The PDK used here is ASAP7 with modified .lib files: the timing, capacitance and power values were changed, while the .lef, .gds and wire RC files are unchanged. All results below are for the modified .lib, and differ from what the original PDK gives.

### src/rtl/sqrt_sched_pkg.sv
// Shared types and width helpers for the round-robin integer square-root scheduler.
package sqrt_sched_pkg;

  typedef enum logic [1:0] {
    IDLE,
    ITER,
    RESP
  } state_e;

  localparam int unsigned DEF_NUM_REQ = 4;
  localparam int unsigned DEF_WIDTH   = 16;
  localparam int unsigned ID_W        = $clog2(DEF_NUM_REQ);
  localparam int unsigned ROOT_W      = DEF_WIDTH / 2;

  // Index width that never collapses to zero bits.
  function automatic int unsigned clog2_min1(input int unsigned n);
    return (n > 1) ? $clog2(n) : 1;
  endfunction

endpackage

### src/rtl/sqrt_newton_step.sv
// One combinational Newton-Raphson step for integer sqrt: x_next = (x + num/x) / 2.
module sqrt_newton_step
  import sqrt_sched_pkg::*;
#(
  parameter int unsigned WIDTH = DEF_WIDTH
) (
  input  logic [WIDTH-1:0] num,
  input  logic [WIDTH-1:0] x,
  output logic [WIDTH-1:0] x_next,
  output logic             converged
);

  logic [WIDTH-1:0] w_quot;
  logic [WIDTH:0]   w_sum;

  // The sum carries one extra bit so x + num/x cannot wrap before halving.
  always_comb begin
    w_quot    = (x == '0) ? '0 : num / x;
    w_sum     = {1'b0, x} + {1'b0, w_quot};
    x_next    = w_sum[WIDTH:1];
    converged = (x_next >= x);
  end

endmodule

### src/rtl/sqrt_sched.sv
// Round-robin scheduler sharing one iterative Newton-Raphson sqrt datapath.
// Optional macro SQRT_REM_EN adds the resp_rem remainder output.
module sqrt_sched
  import sqrt_sched_pkg::*;
#(
  parameter int unsigned NUM_REQ  = DEF_NUM_REQ,
  parameter int unsigned WIDTH    = DEF_WIDTH,
  parameter int unsigned MAX_ITER = 16
) (
  input  logic                             clk,
  input  logic                             rst,
  input  logic [NUM_REQ-1:0]               req_valid,
  output logic [NUM_REQ-1:0]               req_ready,
  input  logic [NUM_REQ*WIDTH-1:0]         req_num,
  output logic                             resp_valid,
  input  logic                             resp_ready,
  output logic [WIDTH/2-1:0]               resp_root,
  output logic [clog2_min1(NUM_REQ)-1:0]   resp_id,
  output logic                             resp_err,
`ifdef SQRT_REM_EN
  output logic [WIDTH/2:0]                 resp_rem,
`endif
  output logic                             busy
);

  localparam int unsigned IDW = clog2_min1(NUM_REQ);
  localparam int unsigned RW  = WIDTH / 2;
  localparam int unsigned ITW = clog2_min1(MAX_ITER);

  state_e           r_state;
  logic [IDW-1:0]   r_rr_ptr;
  logic [IDW-1:0]   r_id;
  logic [WIDTH-1:0] r_num;
  logic [WIDTH-1:0] r_x;
  logic [ITW-1:0]   r_iter;

  logic             w_gnt_found;
  logic [IDW-1:0]   w_gnt_id;
  logic [IDW-1:0]   w_idx;
  logic [WIDTH-1:0] w_sel_num;
  logic [WIDTH-1:0] w_x_next;
  logic             w_conv;
  logic [RW-1:0]    w_sat;

  sqrt_newton_step #(.WIDTH(WIDTH)) u_step (
    .num      (r_num),
    .x        (r_x),
    .x_next   (w_x_next),
    .converged(w_conv)
  );

  // Round-robin search starting at r_rr_ptr, wrapping around.
  always_comb begin
    w_gnt_found = 1'b0;
    w_gnt_id    = '0;
    w_idx       = '0;
    for (int unsigned k = 0; k < NUM_REQ; k++) begin
      w_idx = IDW'((32'(r_rr_ptr) + k) % NUM_REQ);
      if (!w_gnt_found && req_valid[w_idx]) begin
        w_gnt_found = 1'b1;
        w_gnt_id    = w_idx;
      end
    end
  end

  always_comb begin
    w_sel_num = '0;
    for (int unsigned k = 0; k < NUM_REQ; k++) begin
      if (w_gnt_id == IDW'(k)) w_sel_num = req_num[k*WIDTH +: WIDTH];
    end
  end

  // Grant is offered only in IDLE and is forced low while reset is held.
  always_comb begin
    req_ready = '0;
    if (r_state == IDLE && w_gnt_found && !rst) req_ready[w_gnt_id] = 1'b1;
  end

  assign w_sat = (r_x[WIDTH-1:RW] != '0) ? '1 : r_x[RW-1:0];

`ifdef SQRT_REM_EN
  logic [RW:0] w_rem;
  assign w_rem = (RW+1)'(r_num - r_x * r_x);
`endif

  always_ff @(posedge clk or posedge rst) begin
    if (rst) begin
      r_state    <= IDLE;
      r_rr_ptr   <= '0;
      r_id       <= '0;
      r_num      <= '0;
      r_x        <= '0;
      r_iter     <= '0;
      resp_valid <= 1'b0;
      resp_root  <= '0;
      resp_id    <= '0;
      resp_err   <= 1'b0;
      busy       <= 1'b0;
`ifdef SQRT_REM_EN
      resp_rem   <= '0;
`endif
    end else begin
      case (r_state)
        IDLE: begin
          if (w_gnt_found) begin
            r_num    <= w_sel_num;
            r_x      <= w_sel_num;
            r_iter   <= '0;
            r_id     <= w_gnt_id;
            r_rr_ptr <= (w_gnt_id == IDW'(NUM_REQ - 1)) ? '0 : w_gnt_id + 1'b1;
            busy     <= 1'b1;
            if (w_sel_num == '0) begin
              resp_root  <= '0;
              resp_id    <= w_gnt_id;
              resp_err   <= 1'b0;
              resp_valid <= 1'b1;
`ifdef SQRT_REM_EN
              resp_rem   <= '0;
`endif
              r_state    <= RESP;
            end else begin
              r_state <= ITER;
            end
          end
        end
        ITER: begin
          if (w_conv) begin
            resp_root  <= r_x[RW-1:0];
            resp_id    <= r_id;
            resp_err   <= 1'b0;
            resp_valid <= 1'b1;
`ifdef SQRT_REM_EN
            resp_rem   <= w_rem;
`endif
            r_state    <= RESP;
          end else if (r_iter == ITW'(MAX_ITER - 1)) begin
            resp_root  <= w_sat;
            resp_id    <= r_id;
            resp_err   <= 1'b1;
            resp_valid <= 1'b1;
`ifdef SQRT_REM_EN
            resp_rem   <= '0;
`endif
            r_state    <= RESP;
          end else begin
            r_x    <= w_x_next;
            r_iter <= r_iter + 1'b1;
          end
        end
        RESP: begin
          if (resp_ready) begin
            resp_valid <= 1'b0;
            busy       <= 1'b0;
            r_state    <= IDLE;
          end
        end
        default: r_state <= IDLE;
      endcase
    end
  end

endmodule

### config.mk
export PLATFORM = asap7
export DESIGN_NAME = sqrt_sched
export DESIGN_NICKNAME = d
export VERILOG_FILES = /design/src/rtl/sqrt_sched_pkg.sv /design/src/rtl/sqrt_newton_step.sv /design/src/rtl/sqrt_sched.sv
export SDC_FILE = /design/constraint.sdc
export NUM_CORES = 1
export LEC_CHECK = 0
export ABC_AREA = 1
export BC_NLDM_LIB_FILES = /design/modified/asap7sc7p5t_AO_RVT_FF_nldm_211120.lib /design/modified/asap7sc7p5t_INVBUF_RVT_FF_nldm_220122.lib /design/modified/asap7sc7p5t_OA_RVT_FF_nldm_211120.lib /design/modified/asap7sc7p5t_SIMPLE_RVT_FF_nldm_211120.lib /design/modified/asap7sc7p5t_SEQ_RVT_FF_nldm_220123.lib
export BUFFER_PORTS_ARGS = -buffer_cell BUFx4_ASAP7_75t_R
export CAP_MARGIN = 20
export CORE_UTILIZATION = 50
export CORNER = BC
export DETAILED_ROUTE_END_ITERATION = 7
export PLACE_DENSITY = 0.69
export SLEW_MARGIN = 10
export SYNTH_ARGS = -nofsm -noshare
export SYNTH_HDL_FRONTEND = slang
export SYNTH_SLANG_ARGS = --single-unit
export TNS_END_PERCENT = 30
### constraint.sdc
# times in ps, capacitances in fF
create_clock -name clk -period 4610 [get_ports clk]
set_input_delay 691.5 -clock clk [delete_from_list [all_inputs] [get_ports clk]]
set_output_delay 691.5 -clock clk [all_outputs]
set_load 2 [all_outputs]
### asap7_excerpts/config.mk
# Some lines of asap7/config.mk
# The design's config.mk overrides what is set with ?=.
export DONT_USE_CELLS          = *x1p*_ASAP7* *xp*_ASAP7*
export DONT_USE_CELLS          += SDF* ICG*
export PLACE_DENSITY ?= 0.60
export MIN_ROUTING_LAYER       ?= M2
export MIN_CLK_ROUTING_LAYER   ?= M4
export MAX_ROUTING_LAYER       ?= M7
### asap7_excerpts/tech.lef
# Some lines of asap7/lef/asap7_tech_1x_201209.lef
LAYER M2
  TYPE ROUTING ;
  DIRECTION HORIZONTAL ;
  WIDTH 0.018 ;
  PITCH 0.045 0.036 ;
END M2
LAYER M3
  TYPE ROUTING ;
  DIRECTION VERTICAL ;
  PITCH 0.036 ;
  WIDTH 0.018 ;
END M3
LAYER M4
  TYPE ROUTING ;
  DIRECTION HORIZONTAL ;
  PITCH 0.048 ;
  WIDTH 0.024 ;
END M4
LAYER M5
  TYPE ROUTING ;
  DIRECTION VERTICAL ;
  PITCH 0.048 ;
  WIDTH 0.024 ;
END M5
LAYER M6
  TYPE ROUTING ;
  DIRECTION HORIZONTAL ;
  PITCH 0.064 ;
  WIDTH 0.032 ;
END M6
LAYER M7
  TYPE ROUTING ;
  DIRECTION VERTICAL ;
  PITCH 0.064 ;
  WIDTH 0.032 ;
  TYPE ROUTING ;
  DIRECTION VERTICAL ;
END M7
# Some lines of asap7/lef/asap7sc7p5t_28_R_1x_220121a.lef
SITE asap7sc7p5t
  CLASS CORE ;
  SIZE 0.054 BY 0.270 ;
END asap7sc7p5t
### asap7_excerpts/setRC.tcl
# Some lines of asap7/setRC.tcl
# kohm/um and fF/um, for estimates until the routed wires are extracted.
set_layer_rc -layer M2 -resistance 4.62311E-02 -capacitance 1.84542E-01
set_layer_rc -layer M3 -resistance 3.63251E-02 -capacitance 1.53955E-01
set_layer_rc -layer M4 -resistance 2.03083E-02 -capacitance 1.89434E-01
set_layer_rc -layer M5 -resistance 1.93005E-02 -capacitance 1.71593E-01
set_layer_rc -layer M6 -resistance 1.18619E-02 -capacitance 1.76146E-01
set_layer_rc -layer M7 -resistance 1.25311E-02 -capacitance 1.47030E-01
set_wire_rc -signal -resistance 3.23151E-02 -capacitance 1.73323E-01
set_wire_rc -clock -resistance 5.13971E-02 -capacitance 1.44549E-01
### asap7_excerpts/modified/cells.lib
/* modified .lib (not the original values) */
/* Excerpt of the modified library that the flow read. It holds, for a selection of cell families,
   the type with the most total area after synthesis. Some cells of the worst setup path after
   synthesis are included. Delay tables are given for some arcs of that path, cut to the rows and
   columns near its slews and loads. Where several tables fit an arc's edges, the slowest sets its
   delay; tables that set no delay on this path are left out. The other tables are samples, cut to
   their first index points. Units and nominal conditions, the same in each file, are given once.
   Other cells, attributes and tables are omitted. */
/* /design/modified/asap7sc7p5t_AO_RVT_FF_nldm_211120.lib (modified) */
library (asap7sc7p5t_AO_RVT_FF_nldm_211120) {
  delay_model : table_lookup;
  capacitive_load_unit (1,ff);
  leakage_power_unit : "1pW";
  time_unit : "1ps";
  voltage_unit : "1V";
  nom_voltage : 0.77;
  lu_table_template (delay_template_7x7_x1) {
    variable_1 : input_net_transition;
    variable_2 : total_output_net_capacitance;
  }
  cell (AO21x1_ASAP7_75t_R) {
    area : 0.08748;
    leakage_power () {
      value : 78.7345;
    }
    pin (Y) {
      direction : output;
      function : "(A1 * A2) + (B)";
      timing () {
        related_pin : "A1";
        timing_sense : positive_unate;
        timing_type : combinational;
        cell_rise (delay_template_7x7_x1) {
          index_1 ("5, 10, 20");
          index_2 ("0.72, 1.44, 2.88");
          values ( \
            "17.7199, 20.9889, 26.844", \
            "18.9816, 22.2559, 28.1033", \
            "21.0707, 24.4048, 30.3144" \
          );
        }
      }
    }
    pin (A1) {
      direction : input;
      capacitance : 0.533207;
      rise_capacitance : 0.533207;
      fall_capacitance : 0.525973;
    }
    pin (A2) {
      direction : input;
      capacitance : 0.545389;
      rise_capacitance : 0.545389;
      fall_capacitance : 0.545241;
    }
    pin (B) {
      direction : input;
      capacitance : 0.545638;
      rise_capacitance : 0.539063;
      fall_capacitance : 0.545638;
    }
  }
}
/* /design/modified/asap7sc7p5t_INVBUF_RVT_FF_nldm_220122.lib (modified) */
library (asap7sc7p5t_INVBUF_RVT_FF_nldm_211120) {
  lu_table_template (delay_template_7x7_x1) {
    variable_1 : input_net_transition;
    variable_2 : total_output_net_capacitance;
  }
  cell (BUFx12f_ASAP7_75t_R) {
    area : 0.26244;
    leakage_power () {
      value : 287.023;
    }
    pin (Y) {
      direction : output;
      function : "A";
    }
    pin (A) {
      direction : input;
      capacitance : 2.18547;
      rise_capacitance : 2.18547;
      fall_capacitance : 2.1814;
    }
  }
  cell (BUFx6f_ASAP7_75t_R) {
    area : 0.1458;
    pin (Y) {
      direction : output;
      function : "A";
      timing () {
        related_pin : "A";
        timing_sense : positive_unate;
        timing_type : combinational;
        cell_rise (delay_template_7x7_x1) {
          index_1 ("20, 40, 80");
          index_2 ("11.52, 23.04, 46.08");
          values ( \
            "27.8946, 35.4906, 50.1155", \
            "32.9267, 40.5201, 55.2152", \
            "39.5189, 47.1241, 61.642" \
          );
        }
      }
    }
    pin (A) {
      direction : input;
      capacitance : 1.11985;
      rise_capacitance : 1.11985;
      fall_capacitance : 1.11688;
    }
  }
  cell (INVx1_ASAP7_75t_R) {
    area : 0.04374;
    leakage_power () {
      value : 19.2436;
    }
    pin (Y) {
      direction : output;
      function : "!A";
    }
    pin (A) {
      direction : input;
      capacitance : 0.560647;
      rise_capacitance : 0.560616;
      fall_capacitance : 0.560647;
    }
  }
  cell (INVx2_ASAP7_75t_R) {
    area : 0.05832;
    pin (Y) {
      direction : output;
      function : "!A";
      timing () {
        related_pin : "A";
        timing_sense : negative_unate;
        timing_type : combinational;
        cell_rise (delay_template_7x7_x1) {
          index_1 ("5, 10, 20");
          index_2 ("1.44, 2.88");
          values ( \
            "5.82048, 8.13379", \
            "7.47017, 10.1498", \
            "9.82815, 13.4029" \
          );
        }
      }
    }
    pin (A) {
      direction : input;
      capacitance : 1.08277;
      rise_capacitance : 1.08198;
      fall_capacitance : 1.08277;
    }
  }
}
/* /design/modified/asap7sc7p5t_OA_RVT_FF_nldm_211120.lib (modified) */
library (asap7sc7p5t_OA_RVT_FF_nldm_211120) {
  lu_table_template (delay_template_7x7_x1) {
    variable_1 : input_net_transition;
    variable_2 : total_output_net_capacitance;
  }
  cell (OAI21x1_ASAP7_75t_R) {
    area : 0.11664;
    leakage_power () {
      value : 73.2597;
    }
    pin (Y) {
      direction : output;
      function : "(!A1 * !A2) + (!B)";
      timing () {
        related_pin : "A1";
        timing_sense : negative_unate;
        timing_type : combinational;
        cell_rise (delay_template_7x7_x1) {
          index_1 ("10, 20");
          index_2 ("1.44, 2.88, 5.76");
          values ( \
            "14.5403, 19.4485, 29.1065", \
            "18.4463, 23.7039, 33.4407" \
          );
        }
      }
    }
    pin (A1) {
      direction : input;
      capacitance : 1.35074;
      rise_capacitance : 1.35074;
      fall_capacitance : 1.33516;
    }
    pin (A2) {
      direction : input;
      capacitance : 1.17602;
      rise_capacitance : 1.17459;
      fall_capacitance : 1.17602;
    }
    pin (B) {
      direction : input;
      capacitance : 1.50299;
      rise_capacitance : 1.50231;
      fall_capacitance : 1.50299;
    }
  }
}
/* /design/modified/asap7sc7p5t_SIMPLE_RVT_FF_nldm_211120.lib (modified) */
library (asap7sc7p5t_SIMPLE_RVT_FF_nldm_250407) {
  lu_table_template (delay_template_7x7) {
    variable_1 : input_net_transition;
    variable_2 : total_output_net_capacitance;
  }
  power_lut_template (power_template_7x7) {
    variable_1 : input_transition_time;
    variable_2 : total_output_net_capacitance;
  }
  cell (AND2x2_ASAP7_75t_R) {
    area : 0.08748;
    cell_leakage_power : 84.0783;
    leakage_power () {
      value : 84.0783;
    }
    pin (Y) {
      direction : output;
      function : "(A * B)";
      timing () {
        related_pin : "A";
        timing_sense : positive_unate;
        timing_type : combinational;
        cell_rise (delay_template_7x7) {
          index_1 ("5, 10, 20");
          index_2 ("1.44, 2.88, 5.76");
          values ( \
            "15.3928, 18.0285, 22.5751", \
            "16.4202, 19.0534, 23.594", \
            "18.2538, 20.901, 25.455" \
          );
        }
      }
    }
    pin (A) {
      direction : input;
      capacitance : 0.542906;
      rise_capacitance : 0.542906;
      fall_capacitance : 0.532067;
    }
    pin (B) {
      direction : input;
      capacitance : 0.553931;
      rise_capacitance : 0.553093;
      fall_capacitance : 0.553931;
    }
  }
  cell (MAJx2_ASAP7_75t_R) {
    area : 0.13122;
    cell_leakage_power : 75.4583;
    leakage_power () {
      value : 75.4583;
    }
    pin (Y) {
      direction : output;
      function : "(A * B) + (A * C) + (B * C)";
      timing () {
        related_pin : "A";
        timing_sense : positive_unate;
        timing_type : combinational;
        cell_rise (delay_template_7x7) {
          index_1 ("5, 10");
          index_2 ("1.44, 2.88, 5.76");
          values ( \
            "23.9465, 27.6513, 33.9892", \
            "26.0277, 29.7268, 36.0493" \
          );
        }
      }
    }
    pin (A) {
      direction : input;
      capacitance : 0.488466;
      rise_capacitance : 0.488466;
      fall_capacitance : 0.488239;
    }
    pin (B) {
      direction : input;
      capacitance : 0.925518;
      rise_capacitance : 0.917341;
      fall_capacitance : 0.925518;
    }
    pin (C) {
      direction : input;
      capacitance : 0.797024;
      rise_capacitance : 0.795137;
      fall_capacitance : 0.797024;
    }
  }
  cell (NAND2x1_ASAP7_75t_R) {
    area : 0.08748;
    cell_leakage_power : 48.195;
    leakage_power () {
      value : 48.195;
    }
    pin (Y) {
      direction : output;
      function : "(!A) + (!B)";
      timing () {
        related_pin : "B";
        timing_sense : negative_unate;
        timing_type : combinational;
        cell_rise (delay_template_7x7) {
          index_1 ("10, 20, 40");
          index_2 ("1.44, 2.88, 5.76");
          values ( \
            "11.503, 16.1126, 25.0902", \
            "14.8944, 20.0272, 29.0213", \
            "19.7084, 26.4467, 36.9883" \
          );
        }
      }
    }
    pin (A) {
      direction : input;
      capacitance : 1.08977;
      rise_capacitance : 1.08977;
      fall_capacitance : 1.05576;
    }
    pin (B) {
      direction : input;
      capacitance : 1.09136;
      rise_capacitance : 1.08973;
      fall_capacitance : 1.09136;
    }
  }
  cell (NOR2x1_ASAP7_75t_R) {
    area : 0.08748;
    cell_leakage_power : 40.8269;
    leakage_power () {
      value : 40.8269;
    }
    pin (Y) {
      direction : output;
      function : "(!A * !B)";
      timing () {
        related_pin : "B";
        timing_sense : negative_unate;
        timing_type : combinational;
        cell_fall (delay_template_7x7) {
          index_1 ("20, 40");
          index_2 ("1.44, 2.88, 5.76");
          values ( \
            "11.0837, 15.142, 21.836", \
            "14.0814, 19.4072, 27.6975" \
          );
        }
      }
      internal_power () {
        related_pin : "B";
        rise_power (power_template_7x7) {
          index_1 ("5, 10");
          index_2 ("0.72, 1.44");
          values ( \
            "0.716816, 0.733381", \
            "0.698398, 0.712136" \
          );
        }
      }
    }
    pin (A) {
      direction : input;
      capacitance : 0.947813;
      rise_capacitance : 0.915893;
      fall_capacitance : 0.947813;
    }
    pin (B) {
      direction : input;
      capacitance : 0.960645;
      rise_capacitance : 0.960645;
      fall_capacitance : 0.95894;
    }
  }
  cell (OR2x4_ASAP7_75t_R) {
    area : 0.11664;
    cell_leakage_power : 156.561;
    leakage_power () {
      value : 156.561;
    }
    pin (Y) {
      direction : output;
      function : "(A) + (B)";
      timing () {
        related_pin : "A";
        timing_sense : positive_unate;
        timing_type : combinational;
        cell_rise (delay_template_7x7) {
          index_1 ("5, 10, 20");
          index_2 ("2.88, 5.76");
          values ( \
            "20.988, 23.9186", \
            "22.7135, 25.647", \
            "26.1777, 29.1082" \
          );
        }
      }
    }
    pin (A) {
      direction : input;
      capacitance : 0.624587;
      rise_capacitance : 0.611255;
      fall_capacitance : 0.624587;
    }
    pin (B) {
      direction : input;
      capacitance : 0.623396;
      rise_capacitance : 0.623396;
      fall_capacitance : 0.622769;
    }
  }
  cell (TIEHIx1_ASAP7_75t_R) {
    area : 0.04374;
    cell_leakage_power : 0.527556;
    leakage_power () {
      value : 0.527556;
    }
    pin (H) {
      direction : output;
      function : "1";
    }
  }
  cell (XOR2x1_ASAP7_75t_R) {
    area : 0.17496;
    pin (Y) {
      direction : output;
      function : "(A * !B) + (!A * B)";
      timing () {
        related_pin : "A";
        timing_sense : positive_unate;
        timing_type : combinational;
        when : "!B";
        cell_rise (delay_template_7x7) {
          index_1 ("10, 20, 40");
          index_2 ("0.72, 1.44, 2.88");
          values ( \
            "13.4701, 15.4134, 19.0808", \
            "15.7395, 17.6817, 21.3425", \
            "18.7933, 20.72, 24.3436" \
          );
        }
      }
    }
    pin (A) {
      direction : input;
      capacitance : 1.41137;
      rise_capacitance : 1.41137;
      fall_capacitance : 1.40079;
    }
    pin (B) {
      direction : input;
      capacitance : 1.40844;
      rise_capacitance : 1.40844;
      fall_capacitance : 1.35748;
    }
  }
  cell (XOR2x2_ASAP7_75t_R) {
    area : 0.16038;
    cell_leakage_power : 121.444;
    leakage_power () {
      value : 121.444;
    }
    pin (Y) {
      direction : output;
      function : "(A * !B) + (!A * B)";
      internal_power () {
        related_pin : "B";
        rise_power (power_template_7x7) {
          index_1 ("5, 10, 20");
          index_2 ("1.44, 2.88, 5.76");
          values ( \
            "2.12657, 2.14878, 2.18543", \
            "2.10644, 2.13314, 2.16213", \
            "2.09503, 2.12008, 2.15256" \
          );
        }
      }
    }
    pin (A) {
      direction : input;
      capacitance : 0.826536;
      rise_capacitance : 0.762537;
      fall_capacitance : 0.826536;
    }
    pin (B) {
      direction : input;
      capacitance : 0.897844;
      rise_capacitance : 0.897844;
      fall_capacitance : 0.892416;
    }
  }
}
/* /design/modified/asap7sc7p5t_SEQ_RVT_FF_nldm_220123.lib (modified) */
library (asap7sc7p5t_SEQ_RVT_FF_nldm_220123) {
  lu_table_template (delay_template_7x7) {
    variable_1 : input_net_transition;
    variable_2 : total_output_net_capacitance;
  }
  power_lut_template (passive_power_template_7x1) {
    variable_1 : input_transition_time;
  }
  cell (DFFASRHQNx1_ASAP7_75t_R) {
    area : 0.37908;
    leakage_power () {
      value : 194.484;
    }
    pin (QN) {
      direction : output;
      function : "IQN";
      timing () {
        related_pin : "CLK";
        timing_sense : non_unate;
        timing_type : rising_edge;
        cell_fall (delay_template_7x7) {
          index_1 ("5, 10, 20");
          index_2 ("1.44, 2.88");
          values ( \
            "42.0583, 48.6269", \
            "43.657, 50.2263", \
            "46.5649, 53.1431" \
          );
        }
      }
    }
    pin (CLK) {
      direction : input;
      capacitance : 0.427679;
      rise_capacitance : 0.427679;
      fall_capacitance : 0.427514;
      internal_power () {
        when : "(!D * !RESETN * !SETN * !QN)";
        rise_power (passive_power_template_7x1) {
          index_1 ("5, 10");
          values ( \
            "0.34119, 0.336253" \
          );
        }
      }
    }
    pin (D) {
      direction : input;
      capacitance : 0.529915;
      rise_capacitance : 0.529915;
      fall_capacitance : 0.527434;
    }
    pin (RESETN) {
      direction : input;
      capacitance : 0.682473;
      rise_capacitance : 0.682473;
      fall_capacitance : 0.680258;
    }
    pin (SETN) {
      direction : input;
      capacitance : 0.989791;
      rise_capacitance : 0.987793;
      fall_capacitance : 0.989791;
    }
    ff (IQN,IQNN) {
      clear : "!SETN";
      clocked_on : "CLK";
      next_state : "!D";
      preset : "!RESETN";
    }
  }
}
Results with the modified .lib:
# Cells and area after synthesis, for the excerpt's cell types
# cell_type n total_area_um2
set synth_cells_by_type {}
lappend synth_cells_by_type {NOR2x1 615 53.800}
lappend synth_cells_by_type {XOR2x2 162 25.982}
lappend synth_cells_by_type {DFFASRHQNx1 55 20.849}
lappend synth_cells_by_type {NAND2x1 136 11.897}
lappend synth_cells_by_type {INVx1 251 10.979}
lappend synth_cells_by_type {AO21x1 75 6.561}
lappend synth_cells_by_type {BUFx12f 22 5.774}
lappend synth_cells_by_type {AND2x2 62 5.424}
lappend synth_cells_by_type {OAI21x1 44 5.132}
lappend synth_cells_by_type {BUFx6f 28 4.082}
lappend synth_cells_by_type {XOR2x1 11 1.925}
lappend synth_cells_by_type {INVx2 28 1.633}
lappend synth_cells_by_type {MAJx2 10 1.312}
lappend synth_cells_by_type {OR2x4 5 0.583}
lappend synth_cells_by_type {TIEHIx1 1 0.044}
lappend synth_cells_by_type {{other types (42)} 805 118.331}
lappend synth_cells_by_type {{all cells} 2310 274.308}

# Slew, load and delay along the worst setup path after synthesis
# Ideal clock, no wire load.
dict set report synth_path_start {
  kind {register to register}
  launch_clk_at_ps 0.0
}
# cell_type pins edge_in_out input_slew_ps load_cap_fF cell_delay_ps
set synth_arcs {}
lappend synth_arcs {DFFASRHQNx1 {CLK to QN} {rise to fall} 0.0 2.18 43.8}
lappend synth_arcs {BUFx16f {A to Y} {fall to fall} 24.0 7.38 28.5}
lappend synth_arcs {NAND2x1 {B to Y} {fall to rise} 11.1 2.61 15.7}
lappend synth_arcs {NOR2x2 {B to Y} {rise to fall} 24.6 4.12 13.8}
lappend synth_arcs {NAND2x2 {A to Y} {fall to rise} 20.0 9.66 27.9}
lappend synth_arcs {NOR3x1 {A to Y} {rise to fall} 41.1 4.00 23.9}
lappend synth_arcs {NOR3x2 {A to Y} {fall to rise} 30.1 4.05 15.6}
lappend synth_arcs {NOR2x2 {B to Y} {rise to fall} 22.5 3.87 13.0}
lappend synth_arcs {NOR2x2 {B to Y} {fall to rise} 17.3 2.50 10.4}
lappend synth_arcs {NOR2x2 {B to Y} {rise to fall} 13.3 1.93 8.3}
lappend synth_arcs {NOR2x2 {B to Y} {fall to rise} 9.5 3.44 9.9}
lappend synth_arcs {XOR2x1 {A to Y} {rise to rise} 13.7 0.92 14.8}
lappend synth_arcs {{[127 not listed]} - - - - -}
lappend synth_arcs {NOR2x1 {B to Y} {rise to fall} 23.7 2.02 13.4}
lappend synth_arcs {NOR2x1 {B to Y} {fall to rise} 22.1 1.43 11.8}
lappend synth_arcs {NAND3x1 {A to Y} {rise to fall} 15.2 2.03 12.3}
lappend synth_arcs {INVx2 {A to Y} {fall to rise} 18.1 2.44 11.7}
lappend synth_arcs {NAND2x1 {B to Y} {rise to fall} 14.1 1.34 9.9}
lappend synth_arcs {OAI21x1 {A1 to Y} {fall to rise} 12.6 3.55 22.8}
lappend synth_arcs {NOR3x2 {B to Y} {rise to fall} 35.3 10.35 27.8}
lappend synth_arcs {NOR2x2 {B to Y} {fall to rise} 37.5 5.36 19.2}
lappend synth_arcs {BUFx12f {A to Y} {rise to rise} 25.4 17.58 28.4}
lappend synth_arcs {BUFx6f {A to Y} {rise to rise} 20.1 19.37 33.1}
lappend synth_arcs {NOR2x2 {B to Y} {rise to fall} 32.3 1.83 10.9}
lappend synth_arcs {NOR2x2 {A to Y} {fall to rise} 12.1 0.53 6.8}
dict set report synth_capture {
  arrival_ps 2566.1
  required_time_ps 4594.5
  setup_slack_ps 2028.4
}

Results with the modified .lib:
==> flow_summary.json <==
{
  "cts_sinks": 55,
  "cts.repair.resized": 0,
  "synthArstFlopShare": 1.000,
  "cpPeakStageDelay_ps": 92,
  "start_util": 0.5052,
  "crit_family": "simple AND/OR/NAND/NOR gates",
  "min_period_ps": 3143,
  "startpoint_type": "flip-flop",
  "grt_use_total": 0.1079,
  "hp-class": "flip-flop to flip-flop",
  "hold_buffers": 0,
  "fin_nets": 2460,
  "synth_cell_type_count": 57,
  "wl_m2_um": 2235,
  "synth.area.top_cells": "NOR2x1 (20%), NOR2x2 (15%), NOR3x1 (14%)",
  "wl_m3_um": 3045,
  "portBuffers": 87,
  "arrival_ps": 3188,
  "reg2reg_slack_ps": 1467,
  "drive_above_1_share": 0.3303,
  "synth_commonest_cells": "NOR2x1 (615), NOR2x2 (280), INVx1 (251)",
  "syn_inst": 2310,
  "finClkSkew_ps": 3.736,
  "ioPinCount": 88,
  "area_delta_synth_final_pct": 1.244,
  "fin_setup_tns_ps": 0,
  "initialDrtViolationCount": 202,
  "clk_pin_slew_ps": 23,
  "rows": 86,
  "totalWireLength_um": 5765,
  "crit_slowest_cell": "DFFASRHQNx1",
  "vias_per_cell": 6.999,
  "crit_path_frequent_cell": "NOR2x2",
  "die_area_um2": 646.3,
  "cts.htree.levels": 2,
  "synth-seq-cells": 55,
  "path_max_fanout": 24,
  "synth_area_um2": 274.3,
  "ys.flop_type": "DFFASRHQNx1",
  "cts_setup_buffers": 0,
  "ant_nets": 0,
  "drc": 0,
  "clock.fmax_mhz": 318.1,
  "crit_path_end_kind": "flip-flop",
  "grt_pass1_wl_um": 8936,
  "setup_violations": 0,
  "required_ps": 4655,
  "wl_m4_um": 390,
  "synth_largest_area_cell": "NOR2x1",
  "rsz0062_at_grt": "false",
  "overflow": 0,
  "num_antenna_cells": 0,
  "highest_layer": "M5",
  "worst_slew_pin_slew_ps": 236.0,
  "coreArea_um2": 542.9,
  "synth_top_area_share": 0.1961,
  "yosys_warnings": 1,
  "clk_latency_ps": 56,
  "cts_tree": "done",
  "crit_type": "flip-flop to flip-flop",
  "cp_num_buf_inv": 15,
  "grt_pass1_vias": 16910,
  "cts_buffers": 5,
  "synth-seq-area-share": 0.07601,
  "synth_most_common_cell": "NOR2x1",
  "hold_viol_final": 0,
  "syn_area_per_cell_um2": 0.1187,
  "slew_viol_final": 0,
  "hpwl_um": 4617,
  "place.gp.congestion": 0.5927,
  "clockBufferDepth": 2,
  "die_w_um": 25.42,
  "fin_crit_sh": 0.6819,
  "outcome": "finished, final reports clean",
  "grt_max_degree": 60,
  "maxCapViolations": 0,
  "fp.dieH_um": 25.42,
  "vias": 17900,
  "avgRoutedWirePerCell_um": 2.254,
  "cts-root-buf": "BUFx8",
  "firstDrtPassIters": 4,
  "max-slew-margin-rel": 0.2625
}
[kinds of logic (layout without fill, tap and decap cells)]
kind of cell / count (synthesis) / in the layout / share of synthesized area
xor+xnor: 199 / 199 / 0.1170
buf+inv: 384 / 406 / 0.1096
compound gates: 216 / 216 / 0.08605
simple gates: 1440 / 1440 / 0.6029
other cells: 1 / 55 / 0.0001595
fa+ha+maj: 15 / 15 / 0.008292
flops: 55 / 55 / 0.07601
[cell type report]
class                      instances  area [µm²]
fill                            2847       265.2
multi-input combinational       1870       223.4
sequential                        55       20.85
inverter                         304       15.18
timing repair buffer              94       9.492
tap                              172       5.016
tie                               55       2.406
clock buffer                       5      0.8748
clock inverter                     3      0.5540
[path summary, 6_finish.rpt]
| kind | start | endpoint | cells past startpoint |
|---|---|---|---|
| max in group asynchronous | rst | r_x[0] | 2 |
| min | resp_valid | resp_valid | 1 |
| max | r_x[3] | r_x[6] | 145 |
| min in group asynchronous | rst | r_rr_ptr[0] | 2 |
| max reg2reg | r_x[3] | r_x[6] | 145 |
| min reg2reg | resp_valid | resp_valid | 1 |
[layout by cell type, fill, tap and decap left out, drive strengths merged]
cell type,instances
NAND3,11
OA21,16
AND3,23
BUF,99
AO22,16
OA211,2
AOI221,1
CKINVDC,1
OR5,1
DFFASRHQN,55
XOR2,173
AOI21,42
OR2,7
XNOR2,26
MAJ,11
AND4,3
FA,4
AO221,17
OR4,10
TIEHI,55
AO21,78
OAI21,44
INV,306
OR3,7
NOR3,248
AND2,73
NAND2,162
NOR2,895
[routing by layer]
| metal | GRT usage | up-vias |
|---|---|---|
| M1 | - | 7198 |
| M2 | 0.2485 | 9886 |
| M3 | 0.2416 | 731 |
| M4 | 0.01275 | 88 |
| M5 | 0.01298 | 0 |
| M6 | 0 | 0 |
| M7 | 0 | - |
[worst reg2reg max path, delay by kind of cell (launching register included)]
kind	cells	stage delay, ps
AND/OR/NAND/NOR	111	2181
buffers and inverters	15	370
AO/OA/AOI/OAI	9	243
XOR/XNOR	7	174
flip-flops	1	92
adder cells (fa/ha/maj)	3	74
[flip-flops by register name, indices dropped and copies added (netlist names)]
register and count:
r_id 2, r_iter 4, resp_root 8, busy 1
r_num 16, r_rr_ptr 2, resp_err 1, resp_valid 1
resp_id 2, r_state 2, r_x 16
[stage by stage]
step	cells	worst slack [ps]	hold WS (ps)	area, µm²	util
finish	2558	1467	42.69	277.7	0.5115
global route	2558	1327	43.66	277.7	0.5115
CTS	2558	1498	43.00	277.7	0.5115
detailed placement	2550	1503	42.19	276.3	0.5089
global placement	2550	1569	42.76	276.3	0.5089
floorplan	2364	2028	40.42	276.7	-
Power is left out: the tool's default activity adds up to more than one toggle a clock period on the data nets, which glitch-free logic cannot reach.
